<file path="src/rtl/peak_acq_pkg.sv">
// Shared types and defaults for the peak-hold acquisition sequencer.
// Consumers: peak_cmp, peak_acq_sequencer.
package peak_acq_pkg;

  typedef enum logic [2:0] {
    IDLE    = 3'd0,
    CONV_HI = 3'd1,
    CONV_LO = 3'd2,
    CAPTURE = 3'd3,
    DISCH   = 3'd4,
    OUT     = 3'd5
  } state_t;

  localparam int         CNT_W         = 16;
  localparam int         HIGH_CYC_DEF  = 14;
  localparam int         LOW_CYC_DEF   = 264;
  localparam int         DISCH_CYC_DEF = 3;
  localparam logic [9:0] VREF_DEF      = 10'd392;

endpackage

</file>
<file path="src/rtl/peak_cmp.sv">
// Threshold comparator: over is set only when vpeak is strictly above VREF
// (unsigned). A code equal to VREF does not count as over.
module peak_cmp
  import peak_acq_pkg::*;
#(
  parameter logic [9:0] VREF = VREF_DEF
) (
  input  logic [9:0] vpeak,
  output logic       over
);

  assign over = (vpeak > VREF);

endmodule

</file>
<file path="src/rtl/peak_acq_sequencer.sv">
// Conversion strobe / capture / discharge sequencer for a peak-hold front end.
// Optional saturating over-threshold counter: define PEAK_ACQ_OVER_CNT_EN.
//
// Handshake: sample_valid is high only in OUT; sample_data/sample_over hold
// until sample_valid & sample_ready at a clk edge. sample_ready is ignored
// in every other state, so a pending sample is never dropped or overwritten.
module peak_acq_sequencer
  import peak_acq_pkg::*;
#(
  parameter int         HIGH_CYC  = HIGH_CYC_DEF,
  parameter int         LOW_CYC   = LOW_CYC_DEF,
  parameter int         DISCH_CYC = DISCH_CYC_DEF,
  parameter logic [9:0] VREF      = VREF_DEF
) (
  input  logic        clk,
  input  logic        clear,
  input  logic        enable,
  input  logic [9:0]  vpeak,
  input  logic        sample_ready,
  output logic        conv,
  output logic        peak_reset,
  output logic [9:0]  sample_data,
  output logic        sample_over,
  output logic        sample_valid,
  output logic [15:0] over_cnt
);

  // Phase counters run 0..N-1, so the terminal compare is against N-1.
  localparam logic [CNT_W-1:0] HI_LAST = CNT_W'(HIGH_CYC - 1);
  localparam logic [CNT_W-1:0] LO_LAST = CNT_W'(LOW_CYC - 1);
  localparam logic [CNT_W-1:0] DI_LAST = CNT_W'(DISCH_CYC - 1);

  state_t             state_q, state_d;
  logic [CNT_W-1:0]   cnt_q, cnt_d;
  logic               over;

  peak_cmp #(.VREF(VREF)) u_cmp (
    .vpeak (vpeak),
    .over  (over)
  );

  always_ff @(posedge clk or negedge clear) begin
    if (!clear) begin
      state_q <= IDLE;
      cnt_q   <= '0;
    end else begin
      state_q <= state_d;
      cnt_q   <= cnt_d;
    end
  end

  always_comb begin
    state_d = state_q;
    cnt_d   = cnt_q;
    case (state_q)
      IDLE: begin
        cnt_d = '0;
        if (enable) state_d = CONV_HI;
      end
      CONV_HI: begin
        if (cnt_q == HI_LAST) begin
          state_d = CONV_LO;
          cnt_d   = '0;
        end else begin
          cnt_d = cnt_q + 1'b1;
        end
      end
      CONV_LO: begin
        if (cnt_q == LO_LAST) begin
          state_d = CAPTURE;
          cnt_d   = '0;
        end else begin
          cnt_d = cnt_q + 1'b1;
        end
      end
      CAPTURE: begin
        cnt_d   = '0;
        state_d = over ? DISCH : OUT;
      end
      DISCH: begin
        if (cnt_q == DI_LAST) begin
          state_d = OUT;
          cnt_d   = '0;
        end else begin
          cnt_d = cnt_q + 1'b1;
        end
      end
      OUT: begin
        cnt_d = '0;
        // enable is only consulted here, so dropping it mid-frame finishes the frame
        if (sample_ready) state_d = enable ? CONV_HI : IDLE;
      end
      default: begin
        state_d = IDLE;
        cnt_d   = '0;
      end
    endcase
  end

  always_comb begin
    conv         = (state_q == CONV_HI);
    peak_reset   = (state_q == DISCH);
    sample_valid = (state_q == OUT);
  end

  always_ff @(posedge clk or negedge clear) begin
    if (!clear) begin
      sample_data <= '0;
      sample_over <= 1'b0;
    end else if (state_q == CAPTURE) begin
      sample_data <= vpeak;
      sample_over <= over;
    end
  end

`ifdef PEAK_ACQ_OVER_CNT_EN
  logic [15:0] over_cnt_q;

  always_ff @(posedge clk or negedge clear) begin
    if (!clear) begin
      over_cnt_q <= '0;
    end else if ((state_q == CAPTURE) && over && (over_cnt_q != 16'hFFFF)) begin
      over_cnt_q <= over_cnt_q + 16'd1;
    end
  end

  assign over_cnt = over_cnt_q;
`else
  assign over_cnt = 16'd0;
`endif

endmodule

</file>
<file path="config.mk">
export PLATFORM = asap7
export DESIGN_NAME = peak_acq_sequencer
export DESIGN_NICKNAME = d
export VERILOG_FILES = /design/src/rtl/peak_acq_pkg.sv /design/src/rtl/peak_cmp.sv /design/src/rtl/peak_acq_sequencer.sv
export SDC_FILE = /design/constraint.sdc
export NUM_CORES = 1
export LEC_CHECK = 0
export ABC_CLOCK_PERIOD_IN_PS = 370
export CORE_ASPECT_RATIO = 0.9
export CORE_UTILIZATION = 45
export CORNER = TC
export CTS_BUF_LIST = BUFx8_ASAP7_75t_R BUFx16f_ASAP7_75t_R
export CTS_CLUSTER_SIZE = 12
export DETAILED_ROUTE_END_ITERATION = 10
export DONT_BUFFER_PORTS = 1
export PLACE_DENSITY = 0.59
export SETUP_SLACK_MARGIN = 40.0
export SLEW_MARGIN = 5
export SYNTH_ARGS = -nofsm -noshare
export SYNTH_HDL_FRONTEND = slang
export SYNTH_SLANG_ARGS = --single-unit
</file>
<file path="constraint.sdc">
# times in ps, capacitances in fF
create_clock -name clk -period 370 [get_ports clk]
set_input_delay 37 -clock clk [delete_from_list [all_inputs] [get_ports clk]]
set_output_delay 37 -clock clk [all_outputs]
set_load 0.5 [all_outputs]
</file>
# [Word-level counts from Yosys, hierarchy flattened]
# Index checks and enable logic that the tools add are counted.
[op_classes] n_lt_le_gt_ge=1 n_reduce_logical=2 n_addsub=1 muxes=12 eq_ne=13
[op_table] op="16-bit 2-to-1 mux" n=3
[op_table] op="16-bit case mux with 3 select lines" n=1
[op_table] op="3-bit case mux with 6 select lines" n=1
[op_table] op="16-bit by 1-bit adder with 16-bit output, second input constant" n=1
[op_table] op="16-bit by 2-bit == test with 1-bit output, second input constant" n=1
[op_table] op="16-bit by 4-bit == test with 1-bit output, second input constant" n=1
[op_table] op="16-bit by 9-bit == test with 1-bit output, second input constant" n=1
[op_table] op="3-bit 2-to-1 mux" n=5
[op_table] op="10-bit by 9-bit > comparator with 1-bit output, second input constant" n=1
[op_table] op="3-bit by 2-bit == test with 1-bit output, second input constant" n=2
[op_table] op="3-bit == test, second input constant" n=2
[op_table] op="2-bit inequality test, second input constant" n=3
[op_table] op="5-bit AND reduction" n=1
[op_table] op="2-bit by 1-bit inequality test with 1-bit output, second input constant" n=2
[op_table] op="3-bit by 1-bit == test with 1-bit output, second input constant" n=1
[op_table] op="3-bit logical NOT" n=1
[op_table] op="1-bit 2-to-1 mux" n=2
[totals] register_bits=30 in_bits=14 out_inout_bits=30 word_cells=33

# [Longest topological paths before layout]
# Gate-level depths: netlist (run 1).
[logic_depth] word_depth=3 ltp_mapped=7

# [Modules after synthesis]
# From an unflattened synthesis (run 1), not the netlist that was laid out.
[hier_totals] hier_cells=181 hier_area_um2=24.669
[modules_own_cells] module="peak_acq_sequencer" n_inst=1 cells_per_inst=176 area_each_um2=24.159
[modules_own_cells] module="peak_cmp" n_inst=1 cells_per_inst=5 area_each_um2=0.510

# [Worst setup path before layout (run 1)]
# No wires, ideal clock.
[synth_timing] path_kind="register -> register" from="register cnt_q[1]" to="register cnt_q[15]" path_stages_with_launch=7 setup_slack_ps=55.2 required_ps=351.5 path_buffers=1 setup_ps=18.5 t_arrival_ps=296.3 path_cell_list="DFFASRHQNx1 -> BUFx4f -> OR5x1 -> OR5x1 -> OR4x1 -> XOR2x2 -> AND2x4"
[synth_via] elab_chain_cells=3 word_cells_on_any_way=8
[synth_rtl] element="start, declared" line="peak_acq_sequencer.sv:34" rtl="logic [CNT_W-1:0] cnt_q, cnt_d;"
[synth_rtl] element="start signal, assigned" line="peak_acq_sequencer.sv:48" rtl="cnt_q <= cnt_d;"
[synth_rtl] element="16-bit by 1-bit adder with 16-bit output (tied with other cells)" line="peak_acq_sequencer.sv:65, peak_acq_sequencer.sv:73, peak_acq_sequencer.sv:85"
[synth_rtl] element="16-bit 2-to-1 mux, on equally long branches" line="peak_acq_sequencer.sv:81, peak_acq_sequencer.sv:69, peak_acq_sequencer.sv:61"
[synth_rtl] element="16-bit case mux with 3 select lines (*)" line="peak_acq_sequencer.sv:55" rtl="case (state_q)"
[synth_rtl] element="net cnt_d[15]" line="peak_acq_sequencer.sv:34"
# Mark *: on every way through the listed nets, which the timed path passes. The rest lies on a longest branch.
# A chain may end at the register's enable or synchronous reset.

# [Worst setup path in the final report (run 1)]
[layout_timing] from="register cnt_q[3]" to="register cnt_q[15]"
# Same word-level chain as after synthesis.

==> results.toml, run 1 <==
[sta]
fin_worst_skew_ps = 2.08
setup_viol = 0
tns_ps = 0
min_period_ps = 320
grt_setup_unrepaired = "no"
slew_violations = 0
fmaxAchievable_ghz = 3.13
whs_ps = 10.8
tightest_slew_ps = 127
slew_headroom_pct = 60.3
fin_crit_sh_pct = 86.4
finalHoldViolations = 0

[grt]
grt_pass1_wl_um = 703
grt_use_total_pct = 6.27
grt_start_max_net_pins = 31
first_global_vias = 1579
grt-ovfl-total = 0

[layout]
fin_cells = 263
nets = 227
fill_cells = 285
multi_input_area_um2 = 10.4
area_growth_pct = 13.7
drive_gt1_share_pct = 20.2
finalCoreUtilization_pct = 53.2
ff_latch_area_um2 = 11.4
diodes = 0

[power]
leakage_nw = 18.0
total_power_mw = 0.350
vdd_drop_max_mv = 3.65
power_density_mw_per_mm2 = 12600

[synth]
synthesis.area_um2 = 24.4
yosys.cell_types.count = 29
synth_ff_type = "DFFASRHQNx1"
postSynth.asyncResetShare_pct = 100
ys_warn_count = 1
syn_area_per_cell_um2 = 0.139
seq_area_frac_synth_pct = 46.6
synthCells = 176
ys_seq_elements = 30

[clock_tree]
post_cts_resized = 0
clockBufferDepth = 2
cts_buffers = 5
clkLatencyLatePin_ps = 46
cts_root_buf = "BUFx8"
cts.clk_slew.worst_paths_ps = 14
tritoncts = "built"
htreeDepth = 2
cts_sinks = 30

[detailed_routing]
dr.pass1.iters = 2
routed-wl-m3_um = 192
drtIter0Drc = 11
dr_total_vias = 1637
via_per_inst = 6.22
drt-m2-wl_um = 156
wirelength_um = 431
routedWlPerCell_um = 1.64
ant_nets = 0
drc_errors = 0
dr_wl_m4_um = 47

[critical_path]
startpoint_type = "flop"
cp-end-kind = "flop"
path_max_fanout = 5
crit_start = "cnt_q[3]"
crit_arrival_ps = 349
setup.worst_path.end = "cnt_q[15]"
r2r_end = "cnt_q[15]"
crit_type = "reg2reg"
cp.required_ps = 399
ff2ff_setup_slack_ps = 50
worstRegToRegCells = 5
r2r-start = "cnt_q[3]"

[run_status]
run_status = "complete, no violations"

[placement]
dp_cells = 252
gp_congestion = 0.551
port_buffers = 0
hpwlAfterDp_um = 321

[die]
die_area_um2 = 87.7
initial_core_util_pct = 46.8
die_h_um = 8.98
fp-row-count = 25
ios = 44
core-area_um2 = 52.1
dieWidth_um = 9.76

[job]
maxCapViolCount = 0

[worst_hold_path]
hp-class = "in2reg"
metrics by stage:
stage | instance area, um2 | setup WS (ps)
floorplan | 26.3 | 55.2
global placement | 26.5 | 55.5
detailed placement | 26.5 | 52.9
CTS | 27.7 | 50.6
global route | 27.7 | 44.1
finish | 27.7 | 50.4
flip-flops by register name, summed over array words and instances, names as in the netlist:
name and count:
cnt_q 16, sample_data 10, sample_over 1, state_q 3
cell usage after synthesis (2+ instances only):
cell type,n,area (um2)
XOR2x2,3,0.481
OR5x1,2,0.233
OR4x1,3,0.306
NAND3x1,2,0.321
OR2x2,4,0.350
DFFASRHQNx1,30,11.4
NAND2x1,14,1.22
OA211x2,2,0.233
AND5x1,5,0.583
OR3x1,11,0.962
BUFx2,20,1.46
NOR3x1,2,0.321
OA21x2,4,0.408
AO21x1,12,1.05
AND2x2,11,0.962
AND4x1,3,0.306
OAI21x1,2,0.233
AND3x1,16,1.40
INVx1,19,0.831
AOI21x1,2,0.233
kinds of logic after synthesis:
family,Yosys count,synth area share [%]
other,2,0.359
AO/OA/AOI/OAI,25,11.3
AND/OR/NAND/NOR,75,29.5
XOR/XNOR,3,1.97
buffers and inverters,41,10.2
flip-flops,30,46.6
cell type report:
class                      count  share of cell area [%]
clock buffer                   5                    3.15
tie                           46                    7.25
inverter                      19                    3.00
clock inverter                 2                   0.420
sequential                    30                    41.0
tap                           50                    5.25
multi-input combinational    103                    37.6
timing repair buffer           8                    2.31
power by group:
| group | internal, mW | switching (mW) | leakage [nW] |
|---|---|---|---|
| logic | 0.0663 | 0.0776 | 12.0 |
| registers | 0.108 | 0.0171 | 4.68 |
| clock network | 0.0472 | 0.0333 | 1.30 |
| total | 0.222 | 0.128 | 18.0 |
worst max-delay path, cell delays in order (launching register included):
cell         delay [ps]
DFFASRHQNx1          72
OR5x1                67
OR5x1                66
OR4x1                44
XOR2x2               35
AND2x4               18
placed cells by master (no fill, tap or decap), drive strengths merged:
master / instances
AND2: 12
AND3: 16
AND4: 3
AND5: 5
AO21: 12
AO31: 1
AOI21: 2
BUF: 13
DFFASRHQN: 30
INV: 21
NAND2: 14
NAND3: 2
NOR2: 1
NOR3: 2
OA21: 4
OA211: 2
OA22: 1
OA31: 1
OAI21: 2
OR2: 4
OR3: 11
OR4: 3
OR5: 2
TIEHI: 30
TIELO: 16
XOR2: 3
what timing repair did:
action	in CTS	in global routing
setup endpoints to repair	0	0
hold buffers	4	0
endpoints found under the hold margin	33	0
setup buffers	0	0
how the worst min path moves through the flow:
stage | start | end | slack, ps | cells past startpoint
global route | vpeak[3] | sample_data[3] | 9 | 2
CTS | vpeak[3] | sample_data[3] | 10 | 2
detailed placement | clear | cnt_q[6] | 17 | 0
global placement | clear | cnt_q[6] | 17 | 0
floorplan | clear | cnt_q[0] | 16 | 0
finish | vpeak[3] | sample_data[3] | 11 | 2
metal layers:
layer	share of wire [%]	global-route usage, %
M4	11	2.84
M5	8.1	3.02
M3	45	11.7
M2	36	13.3
M6	0	0
M7	0	0
Note: power is estimated with default switching activity, not from simulation.
==> inputs of run 2 (changes only) <==
REMOVE_ABC_BUFFERS = 1   (was not set)
SYNTH_HIERARCHICAL = 1   (was not set)
SYNTH_MINIMUM_KEEP_SIZE = 0   (was not set)
==> results.toml, run 2 <==
[critical_path]
critPathMaxStageDelay_ps = 78
path_delay_family = "simple AND/OR/NAND/NOR gates"
path_max_fanout = 6
r2r_end = "cnt_q[14]"
crit_start = "cnt_q[1]"
startpoint_type = "flop"
cp_common_cell = "OR5x1"
crit_type = "reg2reg"
crit_arrival_ps = 344
ff2ff_setup_slack_ps = 54
cp_slowest_cell = "DFFASRHQNx1"
timing.critical_path.buf_inv = 1
r2r-start = "cnt_q[1]"
cp.required_ps = 398
worstRegToRegCells = 6
cp-end-kind = "flop"
cp_cell_sequence = "OR5x1 -> OR5x1 -> BUFx3 -> OR4x1 -> NAND2x1 -> AND3x1"

[power]
power.share.clock_pct = 23.8
switchingPower_mw = 0.128
leakage_nw = 19.1
swShare_pct = 35.5
power_frac_comb_pct = 41.7
internal-power_mw = 0.232
vdd_drop_max_mv = 2.66
power_frac_seq_pct = 34.5
power_density_mw_per_mm2 = 12700

[sta]
tns_ps = 0
min_period_ps = 316
tightest_slew_ps = 134
grt_setup_unrepaired = "no"
fin_crit_sh_pct = 85.4
slew_headroom_pct = 58.2
fmaxAchievable_ghz = 3.17
setup_viol = 0
finalHoldViolations = 0
slew_violations = 0
fin_worst_skew_ps = 1.57
whs_ps = 9.05

[synth]
postSynth.asyncResetShare_pct = 100
yosys.cell_types.count = 29
ys_seq_elements = 30
seq_area_frac_synth_pct = 46.1
ys_top_cells_by_count = "30 x DFFASRHQNx1, 21 x INVx1, 20 x BUFx2, 18 x AND3x1"
yosys.area.top_type = "DFFASRHQNx1"
synthCells = 181
yosysMostFrequentCell = "DFFASRHQNx1"
synthesis.area_um2 = 24.7
ys_warn_count = 33
syn_area_per_cell_um2 = 0.136
synth_ff_type = "DFFASRHQNx1"
ys_top_cells_by_area = "DFFASRHQNx1 46%, AND3x1 6.4%, BUFx2 5.9%"
synth_top_area_share_pct = 46.1

[grt]
grt_use_total_pct = 6.28
grt-ovfl-total = 0
first_global_vias = 1529
grt_start_max_net_pins = 31
grt_pass1_wl_um = 701

[detailed_routing]
dr_total_vias = 1629
ant_nets = 0
dr.pass1.iters = 3
wirelength_um = 436
drc_errors = 0
drtIter0Drc = 16
via_per_inst = 6.08
routedWlPerCell_um = 1.63

[placement]
dp_cells = 255
port_buffers = 0
hpwlAfterDp_um = 326
gp_congestion = 0.552

[layout]
drive_gt1_share_pct = 20.6
diodes = 0
final_cell_mix = "30 x DFFASRHQNx1, 30 x TIEHIx1, 21 x INVx1"
largest_reg_flops = 16
reg.largest.list = "cnt_q: 16 flops, sample_data: 10 flops, state_q: 3 flops"
area_growth_pct = 14.5
nets = 233
fin_cells = 268
largest_register = "cnt_q"
finalCoreUtilization_pct = 53.8

[clock_tree]
cts.clk_slew.worst_paths_ps = 13
tritoncts = "built"
clockBufferDepth = 2
cts_buffers = 5
cts_root_buf = "BUFx8"
clkLatencyLatePin_ps = 46
cts_sinks = 30
htreeDepth = 2

[job]
maxCapViolCount = 0

[die]
dieWidth_um = 9.80
die_h_um = 9.02
initial_core_util_pct = 47.0
ios = 44
die_area_um2 = 88.5
core-area_um2 = 52.5
fp-row-count = 25

[worst_hold_path]
hp-class = "in2async"

[run_status]
run_status = "complete, no violations"
==> run 2: changes by cell type after synthesis, moves of 2 or more <==
cell     change
NAND3x1      -2
OR3x1        -2
INVx1        +2
OAI21x1      +3
AOI21x1      -2
AND2x2       +3
OR5x1        +2
AND3x1       +2
==> run 2: timing repair <==
| action | CTS | global route |
|---|---|---|
| setup buffers | 6 | 0 |
| pin swaps | 1 | 0 |
| hold endpoints to repair | 30 | 0 |
| resized for setup | 0 | 1 |
| hold buffers | 1 | 0 |
| cloned | 0 | 0 |
| setup endpoints to repair | 1 | 11 |
==> run 2: logic make-up (layout without fill, tap and decap cells) <==
| logic type | after synthesis | after routing | synth area share (%) |
|---|---|---|---|
| simple gates | 75 | 75 | 28.4 |
| flops | 30 | 30 | 46.1 |
| buf+inv | 44 | 37 | 10.9 |
| xor+xnor | 3 | 3 | 1.95 |
| other cells | 2 | 46 | 0.355 |
| compound gates | 27 | 27 | 12.2 |
==> run 2: stage by stage <==
stage	total power, mW	setup slack (ps)	cell area [um2]
after floorplan	0.248	26.5	24.8
after global placement	0.267	36.8	26.5
after detailed placement	0.269	33.7	26.5
after CTS	0.361	41.9	28.2
after global routing	0.375	46.8	28.2
final	0.360	54.1	28.2
==> run 2: worst max path at each step <==
stage | endpoint | depth (start not counted)
floorplan | cnt_q[15] | 5
global placement | cnt_q[15] | 5
detailed placement | cnt_q[15] | 5
CTS | state_q[0] | 5
global route | cnt_q[14] | 6
finish | cnt_q[14] | 6
==> run 2: final cells by class <==
| type | instances | area, um2 |
|---|---|---|
| fill | 295 | 24.2 |
| sequential | 30 | 11.4 |
| multi-input combinational | 105 | 10.6 |
| tie | 46 | 2.01 |
| tap | 50 | 1.46 |
| clock buffer | 6 | 1.05 |
| inverter | 21 | 0.919 |
| timing repair buffer | 10 | 0.860 |
==> run 2: routing by layer <==
layer	wire length [um]	vias to the layer above	GRT usage (%)
M7	0	-	0
M6	0	0	0
M5	26	0	2.00
M4	46	23	3.73
M3	182	96	11.0
M2	180	889	14.1
M1	-	621	-
==> run 2: worst register-to-register path, stage by stage, from the launching register on <==
cell and delay [ps]:
DFFASRHQNx1 78, OR5x1 56, OR5x1 54, BUFx3 26, OR4x1 44, NAND2x1 13
AND3x1 27
==> run 2: power by group through the flow <==
stage	logic [mW]	registers (mW)	clock network (mW)
after detailed placement	0.142	0.127	0
after global placement	0.141	0.126	0
after CTS	0.149	0.124	0.0877
final	0.150	0.124	0.0857
after floorplan	0.120	0.129	0
after global routing	0.160	0.126	0.0900
